This design was run with a modified .lib file in place of the original IHP SG13G2 PDK's. Gate delays, capacitances and power were changed (see the excerpt below), so these are not the results of the original IHP SG13G2. The PDK's .lef, .gds and wire RC files are unchanged.

**src/rtl/periph_bus_decoder.sv**
```systemverilog
// periph_bus_decoder
//   Connects the CPU data port to four memory-mapped slaves. Each access is
//   steered to a slave by address[31:28]. The decoder then holds that slave's
//   strobe until the slave responds, and returns a single response pulse to the CPU.
//   Accesses to an unmapped address, and accesses whose slave never answers,
//   complete with an error instead of stalling the core.
module periph_bus_decoder #(
  parameter logic [3:0] SLV0_ID = 4'h0,
  parameter logic [3:0] SLV1_ID = 4'h1,
  parameter logic [3:0] SLV2_ID = 4'h2,
  parameter logic [3:0] SLV3_ID = 4'h3,
  parameter int unsigned TIMEOUT = 255
) (
  input  logic         clk,
  input  logic         rst_n,
  input  logic         cpu_read,
  input  logic         cpu_write,
  input  logic [31:0]  cpu_address,
  input  logic [31:0]  cpu_write_data,
  output logic [31:0]  cpu_read_data,
  output logic         cpu_response,
  output logic         cpu_error,
  output logic         busy,
  output logic [3:0]   slv_read,
  output logic [3:0]   slv_write,
  output logic [31:0]  slv_address,
  output logic [31:0]  slv_write_data,
  input  logic [127:0] slv_read_data,
  input  logic [3:0]   slv_response
);

  localparam int NUM_SLV = 4;
  localparam logic [7:0] TMO = 8'(TIMEOUT);

  typedef enum logic [1:0] {IDLE, WAIT, DONE} state_t;

  // The access latched at acceptance. The address and data are kept in the
  // slv_* output registers themselves.
  typedef struct packed {
    logic       wr;
    logic       mapped;
    logic [1:0] sel;
  } req_t;

  state_t state, state_nxt;
  req_t   req, req_nxt;
  logic [7:0] tmo_cnt, tmo_cnt_nxt;

  logic [NUM_SLV-1:0][3:0]  slv_id;
  logic [NUM_SLV-1:0][31:0] rdata_arr;
  logic       dec_hit;
  logic [1:0] dec_sel;
  logic       accept;
  logic       sel_resp;
  logic [31:0] sel_rdata;
  logic       tmo_hit;

  logic [31:0] cpu_read_data_nxt;
  logic        cpu_response_nxt;
  logic        cpu_error_nxt;
  logic        busy_nxt;
  logic [3:0]  slv_read_nxt;
  logic [3:0]  slv_write_nxt;
  logic [31:0] slv_address_nxt;
  logic [31:0] slv_write_data_nxt;

  assign slv_id    = {SLV3_ID, SLV2_ID, SLV1_ID, SLV0_ID};
  assign rdata_arr = slv_read_data;

  // Address decode. The scan runs from the highest slave index downward, so
  // when two slaves share an ID the lowest index is the one that wins.
  always_comb begin
    dec_hit = 1'b0;
    dec_sel = 2'd0;
    for (int i = NUM_SLV - 1; i >= 0; i--) begin
      if (cpu_address[31:28] == slv_id[i]) begin
        dec_hit = 1'b1;
        dec_sel = 2'(i);
      end
    end
  end

  // Only the selected slave's response and read data are looked at.
  assign accept    = (state == IDLE) && (cpu_read || cpu_write);
  assign sel_resp  = slv_response[req.sel];
  assign sel_rdata = rdata_arr[req.sel];
  assign tmo_hit   = (tmo_cnt + 8'd1) == TMO;

  // State register
  always_ff @(posedge clk) begin
    if (!rst_n) begin
      state   <= IDLE;
      req     <= '0;
      tmo_cnt <= '0;
    end else begin
      state   <= state_nxt;
      req     <= req_nxt;
      tmo_cnt <= tmo_cnt_nxt;
    end
  end

  // Next-state logic. An unmapped access still passes through one WAIT cycle,
  // but it drives no strobe. This gives every access the same two-cycle
  // latency to cpu_response.
  always_comb begin
    state_nxt = state;
    case (state)
      IDLE: if (accept) state_nxt = WAIT;
      WAIT: if (!req.mapped || sel_resp || tmo_hit) state_nxt = DONE;
      DONE: state_nxt = IDLE;
      default: state_nxt = IDLE;
    endcase
  end

  // Output logic: compute the value every output will hold next cycle, so
  // that all outputs leave the block straight from flops.
  always_comb begin
    req_nxt            = req;
    slv_address_nxt    = slv_address;
    slv_write_data_nxt = slv_write_data;
    slv_read_nxt       = '0;
    slv_write_nxt      = '0;
    cpu_read_data_nxt  = '0;
    cpu_response_nxt   = 1'b0;
    cpu_error_nxt      = 1'b0;
    busy_nxt           = (state_nxt != IDLE);
    tmo_cnt_nxt        = '0;

    if (accept) begin
      // When read and write are both asserted, the access is treated as a write.
      req_nxt.wr         = cpu_write;
      req_nxt.mapped     = dec_hit;
      req_nxt.sel        = dec_sel;
      slv_address_nxt    = cpu_address;
      slv_write_data_nxt = cpu_write_data;
    end

    if (state_nxt == WAIT && req_nxt.mapped) begin
      if (req_nxt.wr) slv_write_nxt[req_nxt.sel] = 1'b1;
      else            slv_read_nxt[req_nxt.sel]  = 1'b1;
    end

    if (state == WAIT && state_nxt == WAIT) tmo_cnt_nxt = tmo_cnt + 8'd1;

    if (state == WAIT && state_nxt == DONE) begin
      cpu_response_nxt = 1'b1;
      // A response that arrives in the same cycle as the timeout is still honoured.
      cpu_error_nxt    = !req.mapped || !sel_resp;
      if (req.mapped && sel_resp && !req.wr) cpu_read_data_nxt = sel_rdata;
    end
  end

  // Output registers
  always_ff @(posedge clk) begin
    if (!rst_n) begin
      cpu_read_data  <= '0;
      cpu_response   <= 1'b0;
      cpu_error      <= 1'b0;
      busy           <= 1'b0;
      slv_read       <= '0;
      slv_write      <= '0;
      slv_address    <= '0;
      slv_write_data <= '0;
    end else begin
      cpu_read_data  <= cpu_read_data_nxt;
      cpu_response   <= cpu_response_nxt;
      cpu_error      <= cpu_error_nxt;
      busy           <= busy_nxt;
      slv_read       <= slv_read_nxt;
      slv_write      <= slv_write_nxt;
      slv_address    <= slv_address_nxt;
      slv_write_data <= slv_write_data_nxt;
    end
  end

endmodule

```
**config.mk**
```make
export PLATFORM = ihp-sg13g2
export DESIGN_NAME = periph_bus_decoder
export DESIGN_NICKNAME = d
export VERILOG_FILES = /design/src/rtl/periph_bus_decoder.sv
export SDC_FILE = /design/constraint.sdc
export NUM_CORES = 1
export LEC_CHECK = 0
export BUFFER_PORTS_ARGS = -buffer_cell sg13g2_buf_2
export CORE_MARGIN = 35
export CORE_UTILIZATION = 35
export DETAILED_ROUTE_END_ITERATION = 6
export LIB_FILES = /design/modified/sg13g2_stdcell_typ_1p20V_25C.lib
export SETUP_SLACK_MARGIN = 0.4
export SYNTH_ARGS = -nofsm -noshare
export SYNTH_HDL_FRONTEND = slang
export SYNTH_SLANG_ARGS = --single-unit
```
**constraint.sdc**
```tcl
create_clock -name clk -period 1.42 [get_ports clk]
set_input_delay 0.284 -clock clk [delete_from_list [all_inputs] [get_ports clk]]
set_output_delay 0.284 -clock clk [all_outputs]
set_load 0.02 [all_outputs]
```
**ihp-sg13g2_excerpts/config.mk**
```make
# From ihp-sg13g2/config.mk (excerpt)
# The design's config.mk overrides what is set with ?=.
export DONT_USE_CELLS += \
sg13g2_lgcp_1 \
sg13g2_sighold \
sg13g2_slgcp_1 \
sg13g2_dfrbp_2
export IO_PLACER_V ?= Metal2
export IO_PLACER_H ?= Metal3
export MIN_ROUTING_LAYER    ?= Metal2
export MAX_ROUTING_LAYER    ?= Metal5
```
**ihp-sg13g2_excerpts/tech.lef**
```lef
# From ihp-sg13g2/lef/sg13g2_tech.lef (excerpt)
LAYER Metal1
  TYPE ROUTING ;
  DIRECTION HORIZONTAL ;
  PITCH 0.42 ;
  WIDTH 0.16 ;
END Metal1
LAYER Metal2
  TYPE ROUTING ;
  DIRECTION VERTICAL ;
  PITCH 0.48 ;
  WIDTH 0.20 ;
END Metal2
LAYER Metal3
  TYPE ROUTING ;
  DIRECTION HORIZONTAL ;
  PITCH 0.42 ;
  WIDTH 0.20 ;
END Metal3
LAYER Metal4
  TYPE ROUTING ;
  DIRECTION VERTICAL ;
  PITCH 0.48 ;
  WIDTH 0.20 ;
END Metal4
LAYER Metal5
  TYPE ROUTING ;
  DIRECTION HORIZONTAL ;
  PITCH 0.42 ;
  WIDTH 0.20 ;
END Metal5
# From ihp-sg13g2/lef/sg13g2_stdcell.lef (excerpt)
SITE CoreSite
  CLASS CORE ;
  SIZE 0.48 BY 3.78 ;
END CoreSite
```
**ihp-sg13g2_excerpts/setRC.tcl**
```tcl
# From ihp-sg13g2/setRC.tcl (excerpt)
# kohm/um and pF/um, for estimates until the routed wires are extracted.
set_layer_rc -layer Metal2 -resistance 2.53519E-03 -capacitance 1.69121E-04
set_layer_rc -layer Metal3 -resistance 1.54329E-03 -capacitance 1.82832E-04
set_layer_rc -layer Metal4 -resistance 6.31424E-04 -capacitance 1.66454E-04
set_layer_rc -layer Metal5 -resistance 6.84051E-04 -capacitance 8.57431E-05
set_wire_rc -signal -resistance 2.07259E-03 -capacitance 1.73072E-04
set_wire_rc -clock -resistance 2.48603E-03 -capacitance 1.44812E-04
```
**ihp-sg13g2_excerpts/modified/cells.lib**
```liberty
/* modified .lib (not the original values) */
/* Excerpt of the modified library that the flow read. Cells: for some kinds of gate, the type with
   the most total area after synthesis (run 1). It also covers part of the worst setup path after
   layout (run 1). Delay tables are given for some arcs of that path, cut to the rows and columns
   near its slews and loads. Where several tables fit an arc's edges, the slowest sets its delay;
   tables that set no delay on this path are left out. The other tables are samples, cut to their
   first index points. Other cells, attributes and tables are omitted. */
/* /design/modified/sg13g2_stdcell_typ_1p20V_25C.lib (modified) */
library (sg13g2_stdcell_typ_1p20V_25C) {
  delay_model : table_lookup;
  capacitive_load_unit (1,pf);
  leakage_power_unit : "1pW";
  time_unit : "1ns";
  voltage_unit : "1V";
  input_threshold_pct_fall : 50;
  input_threshold_pct_rise : 50;
  nom_voltage : 1.2;
  output_threshold_pct_fall : 50;
  output_threshold_pct_rise : 50;
  slew_lower_threshold_pct_fall : 20;
  slew_lower_threshold_pct_rise : 20;
  slew_upper_threshold_pct_fall : 80;
  slew_upper_threshold_pct_rise : 80;
  power_lut_template (POWER_7x7ds1) {
    variable_1 : input_transition_time;
    variable_2 : total_output_net_capacitance;
  }
  lu_table_template (TIMING_DELAY_7x7ds1) {
    variable_1 : input_net_transition;
    variable_2 : total_output_net_capacitance;
  }
  power_lut_template (passive_POWER_7x1ds1) {
    variable_1 : input_transition_time;
  }
  cell (sg13g2_a21oi_1) {
    area : 9.072;
    cell_leakage_power : 116.767;
    pin (Y) {
      direction : "output";
      function : "!((A1*A2)+B1)";
      timing () {
        related_pin : "B1";
        timing_sense : negative_unate;
        timing_type : combinational;
        when : "(A1 * !A2)";
        cell_rise (TIMING_DELAY_7x7ds1) {
          index_1 ("0.0966, 0.174");
          index_2 ("0.001, 0.0234");
          values ( \
            "0.104352, 0.311154", \
            "0.128572, 0.360216" \
          );
        }
      }
    }
    pin (A1) {
      direction : "input";
      capacitance : 0.00283308;
    }
    pin (A2) {
      direction : "input";
      capacitance : 0.00286652;
    }
    pin (B1) {
      direction : "input";
      capacitance : 0.00270559;
    }
  }
  cell (sg13g2_a22oi_1) {
    area : 10.8486;
    pin (Y) {
      direction : "output";
      function : "!((A1*A2)+(B1*B2))";
      timing () {
        related_pin : "A2";
        timing_sense : negative_unate;
        timing_type : combinational;
        when : "(A1 * B1)";
        cell_fall (TIMING_DELAY_7x7ds1) {
          index_1 ("0.0186, 0.0966");
          index_2 ("0.001, 0.0234");
          values ( \
            "0.0706382, 0.209294", \
            "0.114714, 0.263799" \
          );
        }
      }
    }
    pin (A1) {
      direction : "input";
      capacitance : 0.00291739;
    }
    pin (A2) {
      direction : "input";
      capacitance : 0.00290995;
    }
    pin (B1) {
      direction : "input";
      capacitance : 0.0028556;
    }
    pin (B2) {
      direction : "input";
      capacitance : 0.00283447;
    }
  }
  cell (sg13g2_and2_1) {
    area : 9.072;
    cell_leakage_power : 159.628;
    pin (X) {
      direction : "output";
      function : "(A*B)";
      internal_power () {
        related_pin : "B";
        rise_power (POWER_7x7ds1) {
          index_1 ("0.0186, 0.0966");
          index_2 ("0.001, 0.0234");
          values ( \
            "0.00595971, 0.00626666", \
            "0.00577168, 0.00604646" \
          );
        }
      }
    }
    pin (A) {
      direction : "input";
      capacitance : 0.00251713;
    }
    pin (B) {
      direction : "input";
      capacitance : 0.00251076;
    }
  }
  cell (sg13g2_and3_2) {
    area : 12.7008;
    pin (X) {
      direction : "output";
      function : "(A*B*C)";
      timing () {
        related_pin : "C";
        timing_sense : positive_unate;
        timing_type : combinational;
        cell_rise (TIMING_DELAY_7x7ds1) {
          index_1 ("0.174, 0.3294");
          index_2 ("0.001, 0.0468");
          values ( \
            "0.238407, 0.359584", \
            "0.286812, 0.412551" \
          );
        }
      }
    }
    pin (A) {
      direction : "input";
      capacitance : 0.00252892;
    }
    pin (B) {
      direction : "input";
      capacitance : 0.00249872;
    }
    pin (C) {
      direction : "input";
      capacitance : 0.00250256;
    }
  }
  cell (sg13g2_buf_4) {
    area : 14.5152;
    cell_leakage_power : 560.008;
    pin (X) {
      direction : "output";
      function : "A";
      timing () {
        related_pin : "A";
        timing_sense : positive_unate;
        timing_type : combinational;
        cell_rise (TIMING_DELAY_7x7ds1) {
          index_1 ("0.0186, 0.0966, 0.174");
          index_2 ("0.001, 0.0936, 0.156");
          values ( \
            "0.0673196, 0.139148, 0.180969", \
            "0.106934, 0.179886, 0.22149", \
            "0.134966, 0.210267, 0.25171" \
          );
        }
      }
    }
    pin (A) {
      direction : "input";
      capacitance : 0.00336896;
    }
  }
  cell (sg13g2_dfrbpq_1) {
    area : 48.9888;
    cell_leakage_power : 730.038;
    pin (Q) {
      direction : "output";
      function : "IQ";
    }
    pin (CLK) {
      direction : "input";
      capacitance : 0.00293586;
      internal_power () {
        rise_power (passive_POWER_7x1ds1) {
          index_1 ("0.0186, 0.0966, 0.174");
          values ( \
            "0.00574434, 0.00554346, 0.00555719" \
          );
        }
      }
    }
    pin (D) {
      direction : "input";
      capacitance : 0.0015048;
    }
    pin (RESET_B) {
      direction : "input";
      capacitance : 0.00539186;
    }
    ff (IQ,IQN) {
      clear : "RESET_B'";
      clocked_on : "CLK";
      next_state : "D";
    }
  }
  cell (sg13g2_dfrbpq_2) {
    area : 50.8032;
    pin (Q) {
      direction : "output";
      function : "IQ";
      timing () {
        related_pin : "CLK";
        timing_sense : non_unate;
        timing_type : rising_edge;
        cell_fall (TIMING_DELAY_7x7ds1) {
          index_1 ("0.0186, 0.0966, 0.174");
          index_2 ("0.001, 0.0468");
          values ( \
            "0.161792, 0.222294", \
            "0.198242, 0.258674", \
            "0.222797, 0.283224" \
          );
        }
      }
    }
    pin (CLK) {
      direction : "input";
      capacitance : 0.0029458;
    }
    pin (D) {
      direction : "input";
      capacitance : 0.00150868;
    }
    pin (RESET_B) {
      direction : "input";
      capacitance : 0.00543856;
    }
    ff (IQ,IQN) {
      clear : "RESET_B'";
      clocked_on : "CLK";
      next_state : "D";
    }
  }
  cell (sg13g2_inv_1) {
    area : 5.4432;
    cell_leakage_power : 90.7246;
    pin (Y) {
      direction : "output";
      function : "!(A)";
      timing () {
        related_pin : "A";
        timing_sense : negative_unate;
        timing_type : combinational;
        cell_rise (TIMING_DELAY_7x7ds1) {
          index_1 ("0.0186, 0.0966, 0.174");
          index_2 ("0.001, 0.0234");
          values ( \
            "0.0213873, 0.0882928", \
            "0.0414267, 0.132474", \
            "0.0514377, 0.167471" \
          );
        }
      }
    }
    pin (A) {
      direction : "input";
      capacitance : 0.00194987;
    }
  }
  cell (sg13g2_mux4_1) {
    area : 38.1024;
    cell_leakage_power : 804.407;
    pin (X) {
      direction : "output";
      function : "(A0*(!S0*!S1))+(A1*(S0*!S1))+(A2*(!S0*S1))+(A3*(S0*S1))";
      timing () {
        related_pin : "A0";
        timing_sense : positive_unate;
        timing_type : combinational;
        cell_rise (TIMING_DELAY_7x7ds1) {
          index_1 ("0.0186, 0.0966, 0.174");
          index_2 ("0.001, 0.0234, 0.039");
          values ( \
            "0.18974, 0.299702, 0.361756", \
            "0.235215, 0.345363, 0.407441", \
            "0.273244, 0.3847, 0.446807" \
          );
        }
      }
      internal_power () {
        related_pin : "S1";
        rise_power (POWER_7x7ds1) {
          index_1 ("0.0186, 0.0966, 0.174");
          index_2 ("0.001, 0.0234");
          values ( \
            "0.00639536, 0.00665268", \
            "0.00664769, 0.00695935", \
            "0.00688157, 0.00711729" \
          );
        }
      }
    }
    pin (A0) {
      direction : "input";
      capacitance : 0.00272675;
    }
    pin (A1) {
      direction : "input";
      capacitance : 0.00270455;
    }
    pin (A2) {
      direction : "input";
      capacitance : 0.00272543;
    }
    pin (A3) {
      direction : "input";
      capacitance : 0.00278595;
    }
    pin (S0) {
      direction : "input";
      capacitance : 0.0080838;
    }
    pin (S1) {
      direction : "input";
      capacitance : 0.00491769;
    }
  }
  cell (sg13g2_nand3_1) {
    area : 9.072;
    cell_leakage_power : 87.1848;
    pin (Y) {
      direction : "output";
      function : "!(A*B*C)";
      timing () {
        related_pin : "A";
        timing_sense : negative_unate;
        timing_type : combinational;
        cell_rise (TIMING_DELAY_7x7ds1) {
          index_1 ("0.0186, 0.0966, 0.174");
          index_2 ("0.001, 0.0234, 0.039");
          values ( \
            "0.0322794, 0.112628, 0.167109", \
            "0.0621107, 0.166784, 0.223016", \
            "0.0769135, 0.209819, 0.272532" \
          );
        }
      }
    }
    pin (A) {
      direction : "input";
      capacitance : 0.00287977;
    }
    pin (B) {
      direction : "input";
      capacitance : 0.00300949;
    }
    pin (C) {
      direction : "input";
      capacitance : 0.00297917;
    }
  }
  cell (sg13g2_nor2b_2) {
    area : 12.7008;
    cell_leakage_power : 173.034;
    pin (Y) {
      direction : "output";
      function : "!(A+!B_N)";
    }
    pin (A) {
      direction : "input";
      capacitance : 0.00442389;
    }
    pin (B_N) {
      direction : "input";
      capacitance : 0.00209077;
    }
  }
  cell (sg13g2_nor4_2) {
    area : 21.7728;
    pin (Y) {
      direction : "output";
      function : "!(A+B+C+D)";
      timing () {
        related_pin : "B";
        timing_sense : negative_unate;
        timing_type : combinational;
        cell_rise (TIMING_DELAY_7x7ds1) {
          index_1 ("0.0186, 0.0966");
          index_2 ("0.001, 0.0468");
          values ( \
            "0.174499, 0.625183", \
            "0.216106, 0.668969" \
          );
        }
      }
    }
    pin (A) {
      direction : "input";
      capacitance : 0.00449193;
    }
    pin (B) {
      direction : "input";
      capacitance : 0.00445938;
    }
    pin (C) {
      direction : "input";
      capacitance : 0.00442421;
    }
    pin (D) {
      direction : "input";
      capacitance : 0.0043165;
    }
  }
  cell (sg13g2_o21ai_1) {
    area : 9.072;
    cell_leakage_power : 176.03;
    pin (Y) {
      direction : "output";
      function : "!((A1+A2)*B1)";
      timing () {
        related_pin : "A1";
        timing_sense : negative_unate;
        timing_type : combinational;
        cell_rise (TIMING_DELAY_7x7ds1) {
          index_1 ("0.0186, 0.0966");
          index_2 ("0.001, 0.0234");
          values ( \
            "0.0641678, 0.214682", \
            "0.0915344, 0.245791" \
          );
        }
      }
    }
    pin (A1) {
      direction : "input";
      capacitance : 0.0028321;
    }
    pin (A2) {
      direction : "input";
      capacitance : 0.0028061;
    }
    pin (B1) {
      direction : "input";
      capacitance : 0.00269609;
    }
  }
  cell (sg13g2_or4_1) {
    area : 14.5152;
    cell_leakage_power : 101.769;
    pin (X) {
      direction : "output";
      function : "(A+B+C+D)";
      timing () {
        related_pin : "A";
        timing_sense : positive_unate;
        timing_type : combinational;
        cell_rise (TIMING_DELAY_7x7ds1) {
          index_1 ("0.0186, 0.0966, 0.174");
          index_2 ("0.001, 0.0234, 0.039");
          values ( \
            "0.0776825, 0.15777, 0.208582", \
            "0.127224, 0.207136, 0.257966", \
            "0.161459, 0.24279, 0.293435" \
          );
        }
      }
    }
    pin (A) {
      direction : "input";
      capacitance : 0.00196677;
    }
    pin (B) {
      direction : "input";
      capacitance : 0.00189783;
    }
    pin (C) {
      direction : "input";
      capacitance : 0.00187294;
    }
    pin (D) {
      direction : "input";
      capacitance : 0.00181054;
    }
  }
  cell (sg13g2_tiehi) {
    area : 7.2576;
    cell_leakage_power : 84.1958;
    pin (L_HI) {
      direction : "output";
      function : "1";
    }
  }
  cell (sg13g2_xnor2_1) {
    area : 14.5152;
    cell_leakage_power : 311.627;
    pin (Y) {
      direction : "output";
      function : "!(A^B)";
      timing () {
        related_pin : "A";
        timing_sense : non_unate;
        timing_type : combinational;
        cell_rise (TIMING_DELAY_7x7ds1) {
          index_1 ("0.0186, 0.0966");
          index_2 ("0.001, 0.0234");
          values ( \
            "0.0571159, 0.195736", \
            "0.0860347, 0.229512" \
          );
        }
      }
    }
    pin (A) {
      direction : "input";
      capacitance : 0.00562179;
    }
    pin (B) {
      direction : "input";
      capacitance : 0.00508831;
    }
  }
}
```
The following results are with the modified .lib, not the original.
== Use of the excerpt's cells after synthesis (run 1) ==
{| class="wikitable"
|+ Instances and area
! cell !! number !! area of all instances (um2)
|-
| dfrbpq_1 || 120 || 5,878.7
|-
| mux4_1 || 34 || 1,295.5
|-
| and2_1 || 65 || 589.7
|-
| nor2b_2 || 30 || 381.0
|-
| buf_4 || 10 || 145.2
|-
| a21oi_1 || 11 || 99.8
|-
| inv_1 || 16 || 87.1
|-
| xnor2_1 || 5 || 72.6
|-
| nand3_1 || 7 || 63.5
|-
| a22oi_1 || 4 || 43.4
|-
| or4_1 || 2 || 29.0
|-
| nor4_2 || 1 || 21.8
|-
| o21ai_1 || 2 || 18.1
|-
| and3_2 || 1 || 12.7
|-
| tiehi || 1 || 7.3
|-
| types not in the excerpt (20) || 136 || 1,983.1
|-
| all cells || 445 || 10,728.4
|}

== Worst setup path after layout (run 1), arc by arc ==
Loads are pin plus wire capacitance. Wire resistance can move a delay away from a plain table lookup.

* Kind: reg2reg
* Launch clock arrival: 0.3330 ns

{| class="wikitable"
|+ Arc by arc
! cell !! pins !! transitions !! wire delay to the input (ns) !! input slew (ns) !! fanout !! load capacitance (pF) !! arc delay (ns)
|-
| dfrbpq_2 || CLK -> Q || rise -> fall || 0.0000 || 0.0218 || 5 || 0.0297 || 0.2009
|-
| nor4_2 || B -> Y || fall -> rise || 0.0003 || 0.0561 || 2 || 0.0079 || 0.2628
|-
| and3_2 || C -> X || rise -> rise || 0.0001 || 0.2076 || 3 || 0.0177 || 0.2934
|-
| a22oi_1 || A2 -> Y || rise -> fall || 0.0002 || 0.0832 || 2 || 0.0089 || 0.1589
|-
| a21oi_1 || B1 -> Y || fall -> rise || 0.0001 || 0.1418 || 1 || 0.0062 || 0.1695
|}

* Data arrival time: 1.4192 ns
* Required time: 1.6104 ns
* Setup slack: 0.1912 ns

The following results are with the modified .lib, not the original.
==> results of run 1 <==
-- worst min-delay path, cell delays in order --
cell	delay (ns)
buf_2	0.05
mux2_1	0.14
and2_1	0.10
-- cell families after synthesis --
group	share of synthesized area (%)
simple gates	13.95
flops	54.80
mux	23.07
buf+inv	5.395
compound gates	1.774
xor+xnor	0.9471
other cells	0.06765
-- power groups by stage --
| stage | Sequential (mW) | Combinational (mW) | Clock, mW |
|---|---|---|---|
| after floorplan | 2.66 | 0.650 | 0 |
| after global placement | 2.58 | 1.09 | 0 |
| after detailed placement | 2.58 | 1.09 | 0 |
| after CTS | 2.57 | 1.36 | 4.76 |
| after global routing | 2.58 | 1.51 | 4.95 |
| final | 2.56 | 1.41 | 4.68 |
-- cells in the mapped netlist (all sizes together) (3+ instances only) --
| master | instances |
|---|---|
| a21oi | 12 |
| a22oi | 4 |
| and2 | 65 |
| buf | 34 |
| dfrbpq | 120 |
| inv | 16 |
| mux2 | 65 |
| mux4 | 34 |
| nand2 | 3 |
| nand3 | 7 |
| nand4 | 3 |
| nor2 | 18 |
| nor2b | 37 |
| nor3 | 5 |
| or2 | 4 |
| xnor2 | 5 |
-- repair_timing --
| action | 4_1_cts | 5_1_grt |
|---|---|---|
| setup endpoints to repair | 118 | 120 |
| pin swaps | 18 | 19 |
| setup buffers | 33 | 13 |
| gates resized for setup | 91 | 24 |
-- per-layer routing --
layer   GRT usage (%)  up-vias
Metal5              0        -
Metal4              0        0
Metal3          12.61       55
Metal2          15.19     2011
Metal1              -     2656
-- sequential cells by signal (all words and copies together), names as in the netlist --
name,cells
tmo_cnt,8
busy,1
slv_write,4
slv_write_data,32
slv_read,4
cpu_error,1
cpu_read_data,32
slv_address,32
state,2
req,4
-- final cells by class --
class | instances | area [sq um]
Clock buffer | 57 | 1620
Fill cell | 1528 | 12200
Inverter | 16 | 87.09
Multi-Input combinational cell | 274 | 4362
Sequential cell | 120 | 5891
Tie cell | 120 | 870.9
Timing Repair Buffer | 407 | 4688
-- how the worst min path moves through the flow --
stage	start	endpoint	slack, ns	cells past startpoint
floorplan	req[2]$_SDFF_PN0_	state[0]$_SDFF_PN0_	0.33	2
global placement	tmo_cnt[7]$_SDFF_PN0_	tmo_cnt[7]$_SDFF_PN0_	0.34	2
detailed placement	tmo_cnt[6]$_SDFF_PN0_	tmo_cnt[6]$_SDFF_PN0_	0.35	2
CTS	cpu_write_data[14]	slv_write_data[14]$_SDFFE_PN0P_	0.25	3
global route	cpu_write_data[26]	slv_write_data[26]$_SDFFE_PN0P_	0.24	3
finish	cpu_write_data[3]	slv_write_data[3]$_SDFFE_PN0P_	0.28	3
==> metrics.yaml, run 1 <==
status: "complete, but fails checks"
violations: "fanout limit"
grt-ovfl-total: 0
layout_commonest_cell: "buf_2"
maxClockFrequency_mhz: 813.8
relSlewSlack_pct: 89.95
wl_metal4_microns: 229
grt_pass1_vias: 5278
ir_drop_mv: 11.32
wl_metal2_microns: 16010
cellInternalPower_mw: 6.805
instances_no_fill: 994
clk_pin_slew_ns: 0.02
placed_cells: 891
finalHoldViolations: 0
synth_ff_type: "dfrbpq_1"
p_leak_nw: 1370
criticalPathCategory: "reg2reg"
maxCapViolations: 0
worst_slack_ns: 0.1912
worst_pin_slew_ns: 0.2520
fin_crit_ns: 1.229
slowest_stage: "and3_2"
p_switching_mw: 1.850
synth_cells: 445
cp.depth: 4
synthDistinctLibCells: 35
cp.required_ns: 1.61
h-tree-depth: 5
yosysTopAreaCell: "dfrbpq_1"
drt_iter0_markers: 163
crit_arrival_ns: 1.42
placed_area_sq_mm: 0.01445
rsz0062_at_grt: "yes"
setup_violations: 0
rrSetupSlack_ns: 0.19
cpPeakStageDelay_ns: 0.29
rows: 45
drv_fanout: 1
startpoint: "state[0]$_SDFF_PN0_"
rr_startpoint: "state[0]$_SDFF_PN0_"
start_kind: "flip-flop"
worst-path-max-fanout: 5
dp_slack_ns: 0.04336
clock_skew_ns: 0.01618
whs_ns: 0.2776
die_h_microns: 245.1
netSwitchingFraction_pct: 21.37
endpoint_kind: "flip-flop"
yosysTopAreaCellShare_pct: 54.80
area_delta_synth_final_pct: 63.30
antenna_found_initial: 0
drive_above_1_share_pct: 49.60
grt_pass1_wl_microns: 44440
place_congestion: 0.6305
root_buffer: "buf_8"
drtPass1Iterations: 4
grt_max_degree: 17
synthesis.yosys.warnings: 1
synthTopCellsByArea: "dfrbpq_1 (55%), mux4_1 (12%), mux2_1 (11%)"
ys_ff_latch: 120
synth_area_sq_mm: 0.01073
antenna_cells: 0
period_share_pct: 86.54
finalMaxSlewViolations: 0
p_per_area_mw_per_mm2: 494.1
die-area_sq_mm: 0.06006
coreArea_sq_mm: 0.02972
grt_usage_pct: 6.898
drt_drc_violations_left: 0
crit_chain: "nor4_2 > and3_2 > a22oi_1 > a21oi_1"
vias_per_cell: 4.751
fin_area_sq_mm: 0.01752
num_io_pins: 307
cp_num_buf_inv: 0
final.setup.tns_ns: 0
r2r_cells: 4
dp_hpwl_microns: 26600
detail_route.wl_per_cell_microns: 32.48
clk_path_buf_depth: 3
dr_wl_metal3_microns: 16040
nets: 1188
crit-reg2reg-capture: "slv_write[2]$_SDFF_PN0_"
hold_path.class: "in2reg"
cts.sinks: 120
num_vias: 4722
start_util_pct: 36.10
yosysSeqAreaShare_pct: 54.80
die_width_microns: 245.1
cts_tree: "built"
clock_latency_ns: 0.34
holdBufCountCts: 0
seqPwrFrac_pct: 29.6
fin_util_pct: 58.95
cts_inserted_buffers: 49
taps: 0
clkPwrFrac_pct: 54.1
endpoint: "slv_write[2]$_SDFF_PN0_"
syn_avg_cell_area_sq_um: 24.11
combPwrFrac_pct: 16.3
path_delay_family: "simple AND/OR/NAND/NOR gates"
topRoutingLayerUsed: "Metal4"
ant_nets: 0
portBuffers: 306
layout_common_cells: "buf_2 (320), tiehi (120), dfrbpq_1 (113)"
wirelength_microns: 32290
power_mw: 8.656
Power figures use the tool's default switching activity.
==> inputs of run 2 (changes only) <==
==> constraint.sdc (replaced) <==
create_clock -name clk -period 1.3 [get_ports clk]
set_input_delay 0.26 -clock clk [delete_from_list [all_inputs] [get_ports clk]]
set_output_delay 0.26 -clock clk [all_outputs]
set_load 0.02 [all_outputs]
The following results are with the modified .lib, not the original.
==> metrics.yaml, run 2 (synthesis results as in run 1) <==
status: "complete, but fails checks"
violations: "fanout limit"
period_share_pct: 90.66
rr_startpoint: "state[1]$_SDFF_PN0_"
h-tree-depth: 5
rsz0062_at_grt: "yes"
cp.required_ns: 1.48
clk_path_buf_depth: 3
worst_pin_slew_ns: 0.2303
worst-path-max-fanout: 6
busiest_layer: "Metal2"
finalHoldViolations: 0
ir_drop_mv: 14.57
netSwitchingFraction_pct: 21.43
drtPass1Iterations: 4
relSlewSlack_pct: 90.81
area_delta_synth_final_pct: 72.08
place_congestion: 0.6376
hold_path_depth: 3
placed_area_sq_mm: 0.01458
p_leak_nw: 1350
antenna_cells: 0
clock_skew_ns: 0.005129
top_regs: "cpu_read_data: 32 flops, slv_address: 32 flops, slv_write_data: 32 flops"
start_kind: "flip-flop"
rrSetupSlack_ns: 0.12
dp_slack_ns: -0.02887
taps: 0
cts.sinks: 120
criticalPathCategory: "reg2reg"
crit_chain: "nand3b_1 > buf_1 > buf_1 > buf_2 > nor2_2 > a22oi_1 > a21oi_1"
fillers: 1457
instances_no_fill: 982
cpPeakStageDelay_ns: 0.19
use_metal4_pct: 0.1264
rows: 45
die_width_microns: 245.1
cellInternalPower_mw: 7.678
use_metal3_pct: 13.30
maxCapViolations: 0
drt_iter0_markers: 193
finalMaxSlewViolations: 0
power_mw: 9.775
maxClockFrequency_mhz: 848.5
grt_pass1_wl_microns: 45060
placed_cells: 889
grt.metal2_usage_pct: 14.65
fin_util_pct: 62.12
grt_pass1_vias: 5272
slowest_stage: "dfrbpq_2"
die-area_sq_mm: 0.06006
portBuffers: 306
cts_inserted_buffers: 49
cts_tree: "built"
dp_hpwl_microns: 27320
fin_area_sq_mm: 0.01846
endpoint_kind: "flip-flop"
setup_violations: 0
die_h_microns: 245.1
cp_common_cell: "buf_1"
grt_max_degree: 17
num_vias: 4793
clock_latency_ns: 0.33
vias_per_cell: 4.881
min_to: "req[0]$_SDFF_PN0_"
clk_pin_slew_ns: 0.02
combPwrFrac_pct: 18.2
grt_usage_pct: 7.000
hold_path.class: "in2reg"
grt-ovfl-total: 0
hold_start: "cpu_address[28]"
path_delay_family: "compound AO/OA/AOI/OAI gates"
p_switching_mw: 2.095
wirelength_microns: 34010
nets: 1176
clkPwrFrac_pct: 52.4
drt_drc_violations_left: 0
seqPwrFrac_pct: 29.3
worst_slack_ns: 0.1215
drv_fanout: 1
coreArea_sq_mm: 0.02972
antenna_found_initial: 0
detail_route.wl_per_cell_microns: 34.63
layout_commonest_cell: "buf_2"
crit-reg2reg-capture: "slv_write[1]$_SDFF_PN0_"
num_io_pins: 307
fin_crit_ns: 1.179
layout_common_cells: "buf_2 (249), tiehi (120), buf_8 (112)"
cp_num_buf_inv: 3
startpoint: "state[1]$_SDFF_PN0_"
p_per_area_mw_per_mm2: 529.5
ant_nets: 0
root_buffer: "buf_8"
start_util_pct: 36.10
crit_arrival_ns: 1.36
drive_above_1_share_pct: 56.21
r2r_cells: 7
run 2: cell types whose count changed in the layout (fill, tap and decap cells not counted), sizes merged:
cell / before / now
buf: 464 / 452
run 2: routing by layer:
layer	part of all wire (%)	wire length, microns
Metal5	0	0
Metal2	48	16280
Metal3	51	17350
Metal4	1.1	374
run 2: worst min-delay path, cell delays in order:
cell     delay (ns)
buf_2          0.08
a22oi_1        0.09
nor2b_1        0.07
run 2: power by group through the flow:
| stage | combinational [mW] | clock [mW] | sequential, mW |
|---|---|---|---|
| after floorplan | 0.711 | 0 | 2.91 |
| after global placement | 1.23 | 0 | 2.82 |
| after detailed placement | 1.23 | 0 | 2.83 |
| after CTS | 1.58 | 5.21 | 2.82 |
| after global routing | 1.89 | 5.42 | 2.88 |
| final | 1.78 | 5.13 | 2.87 |
run 2: final cells by class:
| type | instances | area, sq um | area share, % |
|---|---|---|---|
| Tie cell | 120 | 870.9 | 4.717 |
| Multi-Input combinational cell | 274 | 4376 | 23.71 |
| Clock buffer | 57 | 1620 | 8.776 |
| Sequential cell | 120 | 6007 | 32.54 |
| Inverter | 16 | 88.91 | 0.4816 |
| Timing Repair Buffer | 395 | 5498 | 29.78 |
run 2: worst max path at each step:
| stage | cells after the start | endpoint | slack (ns) |
|---|---|---|---|
| 2_1_floorplan | 4 | slv_read[3]$_SDFF_PP0_ | 0.16 |
| 3_3_place_gp | 5 | slv_write[1]$_SDFF_PN0_ | -0.01 |
| 3_5_place_dp | 5 | slv_read[3]$_SDFF_PP0_ | -0.03 |
| 4_1_cts | 6 | cpu_read_data[31]$_SDFF_PN0_ | 0.16 |
| 5_1_grt | 6 | cpu_read_data[31]$_SDFF_PN0_ | 0.07 |
| 6_report | 7 | slv_write[1]$_SDFF_PN0_ | 0.12 |
run 2: timing repair:
action / in CTS / in global routing
setup buffers: 28 / 8
setup endpoints to repair: 138 / 184
hold buffers: 0 / 0
gates resized for setup: 99 / 139
pin swaps: 17 / 11
hold endpoints to repair: 0 / 0
run 2: through the flow:
| step | hold slack [ns] | setup TNS (ns) |
|---|---|---|
| 6_report | 0.2096 | 0 |
| 5_1_grt | 0.2175 | 0 |
| 4_1_cts | 0.2052 | 0 |
| 3_5_place_dp | 0.3495 | -0.1288 |
| 3_3_place_gp | 0.3494 | -0.01497 |
| 2_1_floorplan | 0.3277 | 0 |
==> inputs of run 3 (changes only) <==
--- a/config.mk
+++ b/config.mk
@@ -5,6 +5,7 @@
 export SDC_FILE = /design/constraint.sdc
 export NUM_CORES = 1
 export LEC_CHECK = 0
+export ABC_AREA = 1
 export BUFFER_PORTS_ARGS = -buffer_cell sg13g2_buf_2
 export CORE_MARGIN = 35
 export CORE_UTILIZATION = 35
The following results are with the modified .lib, not the original.
==> metrics.yaml, run 3 <==
status: "complete, but fails checks"
violations: "fanout limit, setup timing"
worst-path-max-fanout: 2
start_util_pct: 35.85
p_leak_nw: 1360
multi_input_area_sq_mm: 0.004070
hold_path_depth: 3
synth_cells: 732
cts.sinks: 120
detail_route.wl_per_cell_microns: 31.50
instances_no_fill: 1332
grt_pass1_wl_microns: 53990
p_per_area_mw_per_mm2: 501.9
ys_ff_latch: 120
drive_above_1_share_pct: 46.32
taps: 0
synth_simple_gate_area_share_pct: 17.70
worst_slack_ns: -0.09932
num_vias: 6805
synth_area_sq_mm: 0.01107
synth_xor_area_share_pct: 0.2622
hold_start: "cpu_address[18]"
fillers: 1435
yosysTopAreaCell: "dfrbpq_1"
rr_startpoint: "tmo_cnt[3]$_SDFF_PN0_"
grt_max_degree: 17
grt-ovfl-total: 0
setup_violations: 42
ant_nets: 0
nets: 1526
area_delta_synth_final_pct: 81.12
start_kind: "flip-flop"
placed_cells: 1212
rows: 46
slowest_stage: "dfrbpq_1"
ir_drop_mv: 7.588
yosys.cell_count.top_type: "o21ai_1"
cp_common_cell: "buf_1"
maxCapViolations: 0
crit_arrival_ns: 1.62
clock_skew_ns: 0.009878
hold_path.class: "in2reg"
drtPass1Iterations: 5
yosysTopAreaCellShare_pct: 53.10
relSlewSlack_pct: 91.42
synth-compound-area-share_pct: 16.99
holdBufCountCts: 0
wirelength_microns: 41950
grt_pass1_vias: 6606
rrSetupSlack_ns: -0.1
layout_common_cells: "buf_2 (239), o21ai_1 (142), buf_8 (122)"
synth_ff_type: "dfrbpq_1"
place_congestion: 0.5933
coreArea_sq_mm: 0.03088
rsz0062_at_grt: "yes"
vias_per_cell: 5.109
dp_slack_ns: -0.1165
cpPeakStageDelay_ns: 0.18
min_to: "slv_address[18]$_SDFFE_PN0P_"
antenna_cells: 0
synthesis.yosys.warnings: 1
maxClockFrequency_mhz: 714.6
h-tree-depth: 5
synthTopCellsByArea: "dfrbpq_1 (53%), o21ai_1 (12%), nand2b_1 (5.7%)"
finalMaxSlewViolations: 0
finalHoldViolations: 0
drt_iter0_markers: 490
clock_latency_ns: 0.34
cp.required_ns: 1.52
clk_pin_slew_ns: 0.02
grt_usage_pct: 8.146
synth_comb_area_leader: "simple AND/OR/NAND/NOR gates"
antenna_found_initial: 0
synthTopCellsByCount: "o21ai_1 (142), dfrbpq_1 (120), inv_1 (101)"
ff_latch_area_sq_mm: 0.006007
top_regs: "cpu_read_data: 32 flops, slv_address: 32 flops, slv_write_data: 32 flops"
worst_pin_slew_ns: 0.2152
syn_avg_cell_area_sq_um: 15.12
yosysSeqAreaShare_pct: 53.10
clk_path_buf_depth: 3
period_share_pct: 107.6
portBuffers: 306
endpoint_kind: "flip-flop"
placed_area_sq_mm: 0.01515
r2r_cells: 15
drv_fanout: 1
layout_commonest_cell: "buf_2"
crit_chain: "nand2_2 > buf_2 > nor2_2 > nand3_1 > nand2_2 > buf_1 > buf_1 > buf_1 > buf_1 > buf_1 > buf_1 > buf_1 > buf_1 > nand2b_1 > inv_1"
drt_drc_violations_left: 0
dp_hpwl_microns: 30200
die_h_microns: 247.9
whs_ns: 0.1298
criticalPathCategory: "reg2reg"
root_buffer: "buf_8"
cts_inserted_buffers: 49
fin_crit_ns: 1.399
synthMuxAreaShare_pct: 0
num_io_pins: 307
die_width_microns: 247.9
cts_tree: "built"
synthDistinctLibCells: 25
die-area_sq_mm: 0.06143
fin_area_sq_mm: 0.02005
crit-reg2reg-capture: "tmo_cnt[6]$_SDFF_PN0_"
[run 3: changes by cell type in the layout (fill, tap and decap cells not counted), moves of 31 or more]
cell	delta
and2_1	-64
o21ai_1	+140
mux2_1	-65
inv_2	+37
nand2_2	+41
nand3_1	+31
buf_1	+72
nor2_1	+31
nor2b_2	-34
nand2b_1	+69
inv_1	+80
mux4_1	-34
[run 3: worst max-delay path by stage]
stage,end,slack [ns],startpoint,depth (start not counted)
after floorplan,cpu_read_data[10]$_SDFF_PN0_,0.06,tmo_cnt[1]$_SDFF_PN0_,13
after global placement,slv_read[2]$_SDFF_PP0_,-0.09,cpu_read,10
after detailed placement,slv_read[1]$_SDFF_PP0_,-0.12,cpu_write,10
after CTS,cpu_read_data[26]$_SDFF_PN0_,-0.04,tmo_cnt[1]$_SDFF_PN0_,13
after global routing,cpu_read_data[25]$_SDFF_PN0_,-0.20,tmo_cnt[1]$_SDFF_PN0_,13
final,tmo_cnt[6]$_SDFF_PN0_,-0.1,tmo_cnt[3]$_SDFF_PN0_,15
[run 3: kinds of logic after synthesis]
group / count (synthesis)
buffers and inverters: 187
other: 1
flip-flops: 120
XOR/XNOR: 2
AO/OA/AOI/OAI: 207
AND/OR/NAND/NOR: 215
[run 3: power by group]
part | internal [mW] | switching (mW)
clock network | 3.74 | 1.46
logic | 1.12 | 0.841
registers | 2.78 | 0.113
[run 3: critical path, delay by kind of cell (launching register included)]
kind	cells	cell delay, ns
buffers and inverters	10	0.64
DFF	1	0.18
and+or+nand+nor	5	0.50
[run 3: final cells by class]
| cell class | instances | area share [%] |
|---|---|---|
| tie | 120 | 4.343 |
| timing repair buffer | 473 | 33.03 |
| multi-input combinational | 424 | 20.30 |
| clock buffer | 57 | 8.080 |
| inverter | 138 | 4.298 |
| sequential | 120 | 29.96 |
[run 3: per-stage QoR]
stage	util [%]	total power, mW	setup TNS [ns]
floorplan	-	3.370	0
global placement	49.05	3.910	-0.4749
detailed placement	49.05	3.932	-1.791
CTS	60.79	9.703	-1.162
global route	64.94	10.44	-7.303
finish	64.94	10.06	-3.021
[run 3: repair_timing]
item	4_1_cts	5_1_grt
setup buffers	43	20
resized for setup	177	180
gates cloned	0	0
pin swaps	39	23
endpoints found under the setup margin	142	200
[run 3: layer usage]
layer	routed length, microns	vias up	track usage (%)
Metal4	1772	4	0.2567
Metal1	-	3489	-
Metal5	40	-	0
Metal2	22840	3104	20.45
Metal3	17300	208	12.67
